<file path="src/rtl/memory_access.sv">
// Memory stage of the 64-bit RISC-V pipeline.
//
// Accepts the execute-stage bundle and turns loads and stores into data-bus
// requests. The stage holds until the bus responds. It then presents a
// registered writeback bundle downstream through a valid/ready handshake.
//
// Ports
//   clk, reset            clock; asynchronous active-low reset
//   in_*                  execute bundle (valid/ready, result/address, store
//                         data, memread/memwrite/regwrite, dst)
//   dreq_*                data-bus request (valid, addr, byte strobe, data)
//   dresp_*               data-bus response (single-cycle data_ok, load data)
//   out_*                 writeback bundle (valid/ready, result, regwrite,
//                         dst, misalign)
module memory_access #(
   parameter int unsigned XLEN = 64,
   parameter int unsigned REGW = 5
) (
   input  logic            clk,
   input  logic            reset,
   input  logic            in_valid,
   output logic            in_ready,
   input  logic [XLEN-1:0] in_result,
   input  logic [XLEN-1:0] in_memdata,
   input  logic            in_memread,
   input  logic            in_memwrite,
   input  logic            in_regwrite,
   input  logic [REGW-1:0] in_dst,
   output logic            dreq_valid,
   output logic [XLEN-1:0] dreq_addr,
   output logic [7:0]      dreq_strobe,
   output logic [XLEN-1:0] dreq_data,
   input  logic            dresp_data_ok,
   input  logic [XLEN-1:0] dresp_data,
   output logic            out_valid,
   input  logic            out_ready,
   output logic [XLEN-1:0] out_result,
   output logic            out_regwrite,
   output logic [REGW-1:0] out_dst,
   output logic            out_misalign
);

   typedef enum logic [1:0] {StIdle, StMem, StOut} state_e;

   state_e            state_q, state_d;
   // result_q is the bus address while in StMem, then the writeback result.
   logic [XLEN-1:0]   result_q, result_d;
   logic [XLEN-1:0]   data_q, data_d;
   logic              is_load_q, is_load_d;
   logic              regwrite_q, regwrite_d;
   logic [REGW-1:0]   dst_q, dst_d;
   logic              misalign_q, misalign_d;

   logic              accept;
   logic              is_mem;
   logic              is_mis;

   assign in_ready = (state_q == StIdle) | ((state_q == StOut) & out_ready);
   assign accept   = in_valid & in_ready;
   assign is_mem   = in_memread | in_memwrite;
   assign is_mis   = is_mem & (in_result[2:0] != 3'b000);

   always_comb begin
      state_d    = state_q;
      result_d   = result_q;
      data_d     = data_q;
      is_load_d  = is_load_q;
      regwrite_d = regwrite_q;
      dst_d      = dst_q;
      misalign_d = misalign_q;

      unique case (state_q)
         StMem: begin
            if (dresp_data_ok) begin
               state_d = StOut;
               // A store reports its latched address, so result_q stays put.
               if (is_load_q) result_d = dresp_data;
            end
         end
         StOut: begin
            if (out_ready) state_d = StIdle;
         end
         default: ;
      endcase

      // A new bundle overrides the StOut drain, giving back-to-back transfers.
      if (accept) begin
         result_d   = in_result;
         data_d     = in_memdata;
         // memread together with memwrite behaves as a store.
         is_load_d  = in_memread & ~in_memwrite;
         regwrite_d = in_regwrite & ~is_mis;
         dst_d      = in_dst;
         misalign_d = is_mis;
         state_d    = (is_mem & ~is_mis) ? StMem : StOut;
      end
   end

   always_ff @(posedge clk or negedge reset) begin
      if (!reset) begin
         state_q    <= StIdle;
         result_q   <= '0;
         data_q     <= '0;
         is_load_q  <= 1'b0;
         regwrite_q <= 1'b0;
         dst_q      <= '0;
         misalign_q <= 1'b0;
      end else begin
         state_q    <= state_d;
         result_q   <= result_d;
         data_q     <= data_d;
         is_load_q  <= is_load_d;
         regwrite_q <= regwrite_d;
         dst_q      <= dst_d;
         misalign_q <= misalign_d;
      end
   end

   assign dreq_valid   = (state_q == StMem);
   assign dreq_addr    = result_q;
   assign dreq_data    = data_q;
   assign dreq_strobe  = (dreq_valid && !is_load_q) ? 8'hFF : 8'h00;

   assign out_valid    = (state_q == StOut);
   assign out_result   = result_q;
   assign out_regwrite = regwrite_q;
   assign out_dst      = dst_q;
   assign out_misalign = misalign_q;

endmodule

</file>
<file path="config.mk">
export PLATFORM = asap7
export DESIGN_NAME = memory_access
export DESIGN_NICKNAME = d
export VERILOG_FILES = /design/src/rtl/memory_access.sv
export SDC_FILE = /design/constraint.sdc
export NUM_CORES = 1
export LEC_CHECK = 0
export BUFFER_PORTS_ARGS = -buffer_cell BUFx2_ASAP7_75t_R
export CORE_MARGIN = 1
export CORE_UTILIZATION = 25
export CORNER = TC
export DETAILED_ROUTE_END_ITERATION = 7
export PLACE_DENSITY_LB_ADDON = 0.05
export SLEW_MARGIN = 20
export SYNTH_ARGS = -nofsm -noshare
export SYNTH_HDL_FRONTEND = slang
export SYNTH_SLANG_ARGS = --single-unit
</file>
<file path="constraint.sdc">
# times in ps, capacitances in fF
create_clock -name clk -period 280 [get_ports clk]
set_clock_uncertainty 5 [all_clocks]
set_input_delay 28 -clock clk [delete_from_list [all_inputs] [get_ports clk]]
set_output_delay 28 -clock clk [all_outputs]
set_load 2 [all_outputs]
</file>
==> results of run 1 <==
[critical path: cells and delay by family (launching register included)]
family | cells | cell delay [ps]
simple gates | 1 | 24
compound gates | 2 | 69
buf+inv | 5 | 111
flops | 1 | 61
[registers in the layout, summed over array words and instances (netlist names)]
name          cells
dreq_addr        64
dreq_data        64
out_dst           5
state_q           2
is_load_q         1
out_misalign      1
out_regwrite      1
[kinds of logic (layout without fill, tap and decap cells)]
| kind of cell | count (synthesis) | in the layout |
|---|---|---|
| and+or+nand+nor | 209 | 209 |
| DFF | 138 | 138 |
| other | 1 | 138 |
| buffers and inverters | 262 | 988 |
| AOI/OAI and AO/OA | 210 | 210 |
[cell usage in the layout (no fill, tap or decap)]
cell,synthesis,routed
AOI22x1,1,1
INVx4,0,3
INVx3,0,2
AND2x2,135,125
NOR2x2,1,1
BUFx24,0,2
BUFx3,9,23
BUFx10,0,25
OR3x1,66,66
BUFx4,0,3
NOR2x1,2,2
BUFx4f,0,4
INVx5,0,1
AND3x4,0,1
AO21x1,138,137
BUFx16f,0,4
AND3x1,2,1
BUFx12f,0,9
OA21x2,68,68
OAI21x1,1,1
AND4x1,1,1
OAI22x1,1,1
BUFx6f,6,12
AND2x4,0,10
BUFx8,0,2
DFFASRHQNx1,138,138
OA211x2,1,1
BUFx2,107,758
NAND2x1,2,2
INVx1,140,140
TIEHIx1,1,138
AO21x2,0,1
[stage by stage]
stage | worst slack, ps | utilization, % | hold slack (ps)
final | -8.22 | 42.8 | 6.85
after global placement | 19.7 | 33.9 | 40.1
after global routing | -15.1 | 42.8 | -0.00949
after CTS | -2.59 | 40.5 | -10.8
after floorplan | 12.8 | - | 1.84
after detailed placement | 15.8 | 33.9 | 40.6
[final cells by class]
type,instances,share of cell area (%)
well taps,150,2.46
repair buffers,816,36.4
multi-input cells,419,21.7
tie cells,138,3.40
inverters,140,3.45
clock buffers,26,2.90
flip-flops and latches,138,29.4
clock inverters,6,0.287
[routing by layer]
| metal | vias to the layer above | share of wire, % | track usage, % |
|---|---|---|---|
| M1 | 4053 | - | - |
| M2 | 5607 | 39 | 17.6 |
| M3 | 593 | 46 | 15.7 |
| M4 | 242 | 8.5 | 3.73 |
| M5 | 0 | 6.5 | 4.03 |
| M6 | 0 | 0 | 0 |
| M7 | - | 0 | 0 |
[how the worst max path moves through the flow]
| stage | startpoint | endpoint | slack, ps |
|---|---|---|---|
| final | state_q[0]$_DFFE_PN0P_ | is_load_q$_DFFE_PN0P_ | -8 |
| after global routing | state_q[0]$_DFFE_PN0P_ | is_load_q$_DFFE_PN0P_ | -15 |
| after CTS | state_q[0]$_DFFE_PN0P_ | dreq_strobe[5] | -3 |
| after detailed placement | state_q[0]$_DFFE_PN0P_ | dreq_addr[15]$_DFFE_PN0P_ | 16 |
| after global placement | state_q[1]$_DFFE_PN0P_ | dreq_addr[16]$_DFFE_PN0P_ | 20 |
| after floorplan | state_q[0]$_DFFE_PN0P_ | dreq_addr[29]$_DFFE_PN0P_ | 13 |
[power breakdown]
group	leakage, nW	internal [mW]	switching [mW]
sequential	24.6	1.01	0.0823
combinational	113	1.15	1.08
clock	8.25	0.387	0.244
total	145	2.55	1.40
[repair_timing]
action / CTS / global route
pin swaps: 0 / 20
hold endpoints to repair: 170 / 61
setup buffers: 1 / 8
endpoints found under the setup margin: 8 / 127
resized for setup: 10 / 45
cloned: 0 / 12
hold buffers: 293 / 62
==> summary.txt, run 1 <==
Yosys
  – Most common cell in the netlist: INVx1
  – Syn Inst Count: 820
  – Combinational family with the most area after synthesis: compound AO/OA/AOI/OAI gates
  – Top cell type's share of synthesized area: 49.4%
  – Post-Synthesis Cell Area: 106 um^2
  – Synth top area cells: DFFASRHQNx1 49%, AO21x1 11%, AND2x2 11%, BUFx2 7.4%, OA21x2 6.6%
  – Adder-cell share of the synthesized area: 0%
  – Synthesized area per cell: 0.129 um^2
  – Netlist cell types: 19
  – Simple-gate portion of the synthesized area: 17.3%
  – XOR/XNOR share of the synthesized area: 0%
  – Post-synthesis compound-gate area fraction: 18.5%
  – Yosys top cell by area: DFFASRHQNx1
  – Asr flop ratio synth: 100%
  – Yosys warnings: 1
  – Seq cells post-synth: 138
  – Ys flop type: DFFASRHQNx1
  – Most instantiated cells after synthesis: 140 x INVx1, 138 x AO21x1, 138 x DFFASRHQNx1
  – Seq/Total Area, Yosys: 49.4%

Critical path
  – WP data required: 353 ps
  – CP endpoint kind: register
  – RR Endpoint: is_load_q$_DFFE_PN0P_
  – CP cell instances: BUFx3 > OA211x2 > BUFx6f > BUFx16f > AND3x1 > BUFx2 > AO21x1 > BUFx2
  – Worst R2R Start: state_q[0]$_DFFE_PN0P_
  – CP Class: reg2reg
  – Setup crit start kind: register
  – Crit-path max cell delay: 61 ps
  – R2R setup slack: -8 ps
  – CP max stage cell: DFFASRHQNx1
  – Most used cell, CP: BUFx2
  – Worst EP arrival: 361 ps
  – Crit Path Max Fanout: 38
  – Reg2Reg Depth: 8

Finish
  – Sequential Area: 52.3 um^2
  – Fin area: 178 um^2
  – Share of cells above drive strength 1: 62.7%
  – Non-filler cells, final: 1833
  – ANT cells: 0
  – Final nets: 1875
  – Multi-input gate area: 38.6 um^2
  – Syn-to-layout area delta: 67.9%
  – Fillers: 2321

Floorplanning
  – Initial cell density of the core: 25.5%
  – Die Wd: 22.6 um
  – IO Pins: 415
  – Die footprint: 510 um^2
  – Core Rows: 75
  – Die Y-Extent: 22.6 um
  – Core region area: 416 um^2

STA
  – Fin worst setup slack: -8.22 ps
  – Min cycle time layout: 288 ps
  – Tcrit/Tclk final: 103%
  – Pins Over Slew Limit: 0
  – Max Freq: 3470 MHz
  – Slew Limit Headroom: 43.2%
  – Final hold violation count: 0
  – Setup_tns: -22.2 ps
  – Tightest Pin Transition: 182 ps
  – RSZ-0062 raised after global routing: yes
  – Final setup viols: 6

Clock tree
  – Worst skew pair latency: 86 ps
  – Clock Tree Root: BUFx4
  – Worst-path clk slew: 16 ps
  – CTS H-tree depth: 4
  – Clock sink count: 138
  – TritonCTS clock tree: built
  – Clock buffer count from CTS: 17
  – Maximum clock path buffer count: 2

Placed design
  – RePlAce Congestion: 0.554
  – Cell Area, Placed: 141 um^2
  – DP Cell Count: 1427
  – DP HPWL: 2580 um
  – Port bufs: 414

Min path
  – Hold Crit Start: in_memdata[4]
  – Hold Path Class: in2reg
  – Min-Delay Path Depth: 5
  – Worst hold endpoint: dreq_data[4]$_DFFE_PN0P_

GRT
  – Largest net degree at the start of global routing: 77
  – GRT Util Overall: 8.31%
  – First-pass GRT wire length: 5270 um
  – Number of global-route vias before repair: 9956
  – Overflow left after global routing: 0

Pwr
  – Power Density: 22200 mW/mm^2
  – Maximum vdd drop: 4.69 mV
  – Pwr Total: 3.95 mW
  – Leak: 145 nW

Run
  – Max-cap viol count: 0

Detailed routing
  – WL/cell: 2.06 um
  – Vias per inst: 5.73
  – DR WL M3: 1730 um
  – DR vias: 10.5k
  – Drt drc: 0
  – Final WL: 3770 um
  – Initial DRC Count: 124
  – Pre-antenna DRT Iters: 4
  – WL M2: 1480 um
  – Antenna viol nets, final: 0
  – M4 Routed Length: 322 um

Status
  – Failing checks: negative setup slack
  – Status: complete, but fails checks
No activity file was read; power rests on OpenSTA's default activity.
==> inputs of run 2 (changes only) <==
--- a/config.mk
+++ b/config.mk
@@ -10,6 +10,7 @@
 export CORE_UTILIZATION = 25
 export CORNER = TC
 export DETAILED_ROUTE_END_ITERATION = 7
+export MAX_ROUTING_LAYER = M5
 export PLACE_DENSITY_LB_ADDON = 0.05
 export SLEW_MARGIN = 20
 export SYNTH_ARGS = -nofsm -noshare
==> summary.txt, run 2 (same netlist as run 1, synthesis figures left out) <==
Pwr
  – Leak: 144 nW
  – Psw: 1.40 mW
  – Combinational share of power: 56.7%
  – Internal Power: 2.50 mW
  – Maximum vdd drop: 5.20 mV
  – Sequential share of power: 28.0%
  – Switching share of power: 35.8%
  – Pwr Total: 3.90 mW
  – Clock share of power: 15.3%
  – Power Density: 22000 mW/mm^2

STA
  – Hold WS: 7.47 ps
  – RSZ-0062 raised after global routing: yes
  – Final setup viols: 13
  – Setup_tns: -130 ps
  – Pins Over Slew Limit: 0
  – Slew Limit Headroom: 60.7%
  – Tcrit/Tclk final: 105%
  – Tightest Pin Transition: 126 ps
  – Min cycle time layout: 294 ps
  – Final hold violation count: 0
  – Max Freq: 3400 MHz
  – Fin worst setup slack: -13.8 ps

Min path
  – Hold Path Class: in2reg

Detailed routing
  – Drt drc: 0
  – WL/cell: 1.97 um
  – DR vias: 10.4k
  – M4 Routed Length: 284 um
  – Pre-antenna DRT Iters: 4
  – Vias per inst: 5.64
  – Final WL: 3640 um
  – DR WL M3: 1660 um
  – Antenna viol nets, final: 0
  – Initial DRC Count: 162
  – Max layer used: M5
  – WL M2: 1450 um

Floorplanning
  – IO Pins: 415
  – Die Wd: 22.6 um
  – Initial cell density of the core: 25.5%
  – Core region area: 416 um^2
  – Core Rows: 75
  – Die footprint: 510 um^2
  – Die Y-Extent: 22.6 um

Finish
  – Post-layout util: 42.6%
  – Share of cells above drive strength 1: 63.1%
  – Most common cell after layout, fill and taps aside: BUFx2
  – Final nets: 1888
  – Syn-to-layout area delta: 67.4%
  – Fin area: 177 um^2
  – Non-filler cells, final: 1846
  – ANT cells: 0
  – Commonest cells after routing, fill and taps aside: 776 x BUFx2, 139 x INVx1, 138 x DFFASRHQNx1, 138 x TIEHIx1, 137 x AO21x1

Clock tree
  – Worst skew pair latency: 87 ps
  – Clock sink count: 138
  – Maximum clock path buffer count: 2
  – CTS H-tree depth: 4
  – Clock buffer count from CTS: 17
  – Clock Tree Root: BUFx4
  – TritonCTS clock tree: built
  – Worst-path clk slew: 17 ps

Critical path
  – CP Class: reg2out
  – Setup crit start kind: register
  – Crit Path Max Fanout: 8
  – CP endpoint kind: output port
  – Worst EP arrival: 261 ps
  – R2R setup slack: -6 ps
  – WP data required: 247 ps

Run
  – Max-cap viol count: 0

GRT
  – First-pass GRT wire length: 5290 um
  – Overflow left after global routing: 0
  – Number of global-route vias before repair: 9872
  – Largest net degree at the start of global routing: 65
  – GRT Util Overall: 10.9%

Status
  – Failing checks: negative setup slack
  – Status: complete, but fails checks

Placed design
  – DP Cell Count: 1428
  – Cell Area, Placed: 141 um^2
  – DP HPWL: 2580 um
  – Post-Place Worst Slack: 8.22 ps
  – Port bufs: 414
  – RePlAce Congestion: 0.585
[run 2: cell types whose count changed in the layout (fill, tap and decap cells not counted), moves of 4 or more]
cell    delta
BUFx3      -5
BUFx6f    +10
BUFx2     +18
BUFx10     -4
AND2x2     +9
AND2x4     -9
[run 2: what timing repair did]
action / 4_1_cts / 5_1_grt
cloned: 0 / 4
pin swaps: 0 / 27
setup buffers: 2 / 10
endpoints found under the hold margin: 163 / 71
gates resized for setup: 29 / 23
endpoints found under the setup margin: 9 / 64
hold buffers: 293 / 77
[run 2: power groups by stage]
stage	sequential [mW]	clock (mW)	combinational (mW)
6_report	1.09	0.594	2.21
3_5_place_dp	1.10	0	2.01
4_1_cts	1.09	0.611	2.13
5_1_grt	1.10	0.630	2.33
2_1_floorplan	1.10	0	1.43
3_3_place_gp	1.10	0	2.01
[run 2: path summary, 6_finish.rpt]
check / start / to / cells after the start
setup / recovery: state_q[0]$_DFFE_PN0P_ / dreq_strobe[5] / 5
hold / removal: in_memdata[19] / dreq_data[19]$_DFFE_PN0P_ / 5
setup reg to reg: state_q[0]$_DFFE_PN0P_ / dreq_addr[11]$_DFFE_PN0P_ / 9
hold reg to reg: dreq_data[46]$_DFFE_PN0P_ / dreq_data[46]$_DFFE_PN0P_ / 2
max in group asynchronous: reset / dreq_addr[31]$_DFFE_PN0P_ / 5
min in group asynchronous: reset / dreq_addr[62]$_DFFE_PN0P_ / 5
[run 2: per-layer routing]
metal	vias to the layer above	GRT usage, %
M1	4079	-
M2	5487	18.3
M3	594	15.7
M4	243	2.87
M5	0	4.26
M6	0	-
M7	-	-
[run 2: critical path: stages, from the launching register on]
cell         delay (ps)
DFFASRHQNx1          61
BUFx3                25
INVx2                 9
BUFx6f               16
AND3x4               37
BUFx6f               23
[run 2: layout make-up]
class | instances | area, um^2
Clock buffer | 25 | 4.65
Clock inverter | 7 | 0.642
Fill cell | 2299 | 238
Inverter | 140 | 6.14
Multi-Input combinational cell | 419 | 38.1
Sequential cell | 138 | 52.3
Tap cell | 150 | 4.37
Tie cell | 138 | 6.04
Timing Repair Buffer | 829 | 64.9
==> inputs of run 3 (changes only) <==
--- a/config.mk
+++ b/config.mk
@@ -9,9 +9,11 @@
 export CORE_MARGIN = 1
 export CORE_UTILIZATION = 25
 export CORNER = TC
+export CTS_CLUSTER_DIAMETER = 15
 export DETAILED_ROUTE_END_ITERATION = 7
 export MAX_ROUTING_LAYER = M5
 export PLACE_DENSITY_LB_ADDON = 0.05
+export REMOVE_ABC_BUFFERS = 1
 export SLEW_MARGIN = 20
 export SYNTH_ARGS = -nofsm -noshare
 export SYNTH_HDL_FRONTEND = slang
==> constraint.sdc (replaced) <==
# times in ps, capacitances in fF
create_clock -name clk -period 300 [get_ports clk]
set_clock_uncertainty 5 [all_clocks]
set_input_delay 30 -clock clk [delete_from_list [all_inputs] [get_ports clk]]
set_output_delay 30 -clock clk [all_outputs]
set_load 2 [all_outputs]
==> summary.txt, run 3 (same netlist as run 1, synthesis figures left out) <==
STA
  – Tcrit/Tclk final: 95.7%
  – RSZ-0062 raised after global routing: no
  – Hold WS: 8.40 ps
  – Pins Over Slew Limit: 0
  – Fin worst setup slack: 12.8 ps
  – Tightest Pin Transition: 194 ps
  – Final setup viols: 0
  – Min cycle time layout: 287 ps
  – Max Freq: 3480 MHz
  – Slew Limit Headroom: 39.5%
  – Final hold violation count: 0

Clock tree
  – Clock buffer count from CTS: 17
  – Clock sink count: 138
  – Post-CTS Repair Setup Buffers: 0
  – Worst skew pair latency: 85 ps
  – Worst-path clk slew: 15 ps
  – Maximum clock path buffer count: 2
  – CTS H-tree depth: 4
  – TritonCTS clock tree: built
  – Clock Tree Root: BUFx4

Detailed routing
  – WL/cell: 1.95 um
  – Antenna viol nets, final: 0
  – Initial DRC Count: 160
  – Pre-antenna DRT Iters: 3
  – Final WL: 3520 um
  – Drt drc: 0
  – DR vias: 10.3k
  – Vias per inst: 5.70

Finish
  – Fin area: 171 um^2
  – ANT cells: 0
  – Commonest cells after routing, fill and taps aside: 765 x BUFx2, 140 x INVx1, 138 x DFFASRHQNx1, 138 x TIEHIx1, 137 x AO21x1
  – Post-layout util: 41.2%
  – Share of cells above drive strength 1: 62.1%
  – Most common cell after layout, fill and taps aside: BUFx2
  – Final nets: 1851
  – Syn-to-layout area delta: 61.6%

Critical path
  – Reg2Reg Depth: 6
  – R2R setup slack: 13 ps
  – CP endpoint kind: register
  – WP data required: 372 ps
  – RR Endpoint: dreq_addr[52]$_DFFE_PN0P_
  – Worst R2R Start: state_q[0]$_DFFE_PN0P_
  – CP Class: reg2reg
  – Crit Path Max Fanout: 28
  – Worst EP arrival: 360 ps
  – Setup crit start kind: register

Min path
  – Hold Crit Start: in_memwrite
  – Worst hold endpoint: out_misalign$_DFFE_PN0P_
  – Min-Delay Path Depth: 4
  – Hold Path Class: in2reg

Placed design
  – DP HPWL: 2580 um
  – Post-Place Worst Slack: 29.7 ps
  – Port bufs: 414
  – RePlAce Congestion: 0.608
  – Cell Area, Placed: 140 um^2

GRT
  – First-pass GRT wire length: 5190 um
  – GRT Util Overall: 10.7%
  – Largest net degree at the start of global routing: 52
  – Number of global-route vias before repair: 9671
  – Overflow left after global routing: 0

Floorplanning
  – Die Y-Extent: 22.6 um
  – Initial cell density of the core: 25.5%
  – Core region area: 416 um^2
  – Die footprint: 510 um^2
  – Core Rows: 75
  – IO Pins: 415
  – Die Wd: 22.6 um

Pwr
  – Power Density: 20700 mW/mm^2
  – Maximum vdd drop: 4.34 mV
  – Pwr Total: 3.54 mW
  – Leak: 133 nW

Run
  – Max-cap viol count: 0

Status
  – Status: completed
-- run 3: changes by cell type in the layout (fill, tap and decap cells not counted), sizes merged --
cell  before  now
INV      147  148
BUF      854  815
-- run 3: worst max path at each step --
stage	from	to	depth (start not counted)
CTS	state_q[0]$_DFFE_PN0P_	dreq_strobe[5]	3
finish	state_q[0]$_DFFE_PN0P_	dreq_addr[52]$_DFFE_PN0P_	6
global route	state_q[0]$_DFFE_PN0P_	dreq_addr[50]$_DFFE_PN0P_	6
detailed placement	state_q[0]$_DFFE_PN0P_	dreq_addr[32]$_DFFE_PN0P_	4
floorplan	state_q[1]$_DFFE_PN0P_	dreq_addr[0]$_DFFE_PN0P_	3
global placement	state_q[0]$_DFFE_PN0P_	dreq_addr[41]$_DFFE_PN0P_	5
-- run 3: what timing repair did --
item,in CTS,in global routing
endpoints found under the setup margin,0,8
hold buffers,294,58
hold endpoints to repair,175,21
gates resized for setup,0,1
-- run 3: power breakdown --
part | internal (mW) | switching, mW | total [mW]
Sequential | 0.942 | 0.0788 | 1.02
Combinational | 0.994 | 0.972 | 1.97
Clock | 0.322 | 0.230 | 0.552
-- run 3: layer usage --
metal  share of wire (%)  wire, um  up-vias  global-route usage [%]
M7                     0         0        -                       -
M6                     0         0        0                       -
M5                   7.4       262        0                    4.28
M4                   7.9       279      265                    2.93
M3                    45      1580      620                    15.3
M2                    40      1400     5409                    18.3
M1                     -         -     4004                       -
-- run 3: cell type report --
cell class              instances  area (um^2)
fillers                      2374          245
tie cells                     138         6.04
multi-input cells             419         37.9
inverters                     140         6.12
clock buffers                  23         4.53
flip-flops and latches        138         52.3
well taps                     150         4.37
clock inverters                 8        0.671
repair buffers                792         59.0
-- run 3: critical path: stages (launching register included) --
cell         delay [ps]
DFFASRHQNx1          64
OA211x2              69
BUFx6f               35
AND2x2               31
AO21x1               22
BUFx2                19
OA21x2               22
-- run 3: metrics by stage --
stage	instances	setup TNS (ps)
global route	1808	0
finish	1808	0
floorplan	835	-34246
global placement	1425	0
CTS	1750	0
detailed placement	1425	0
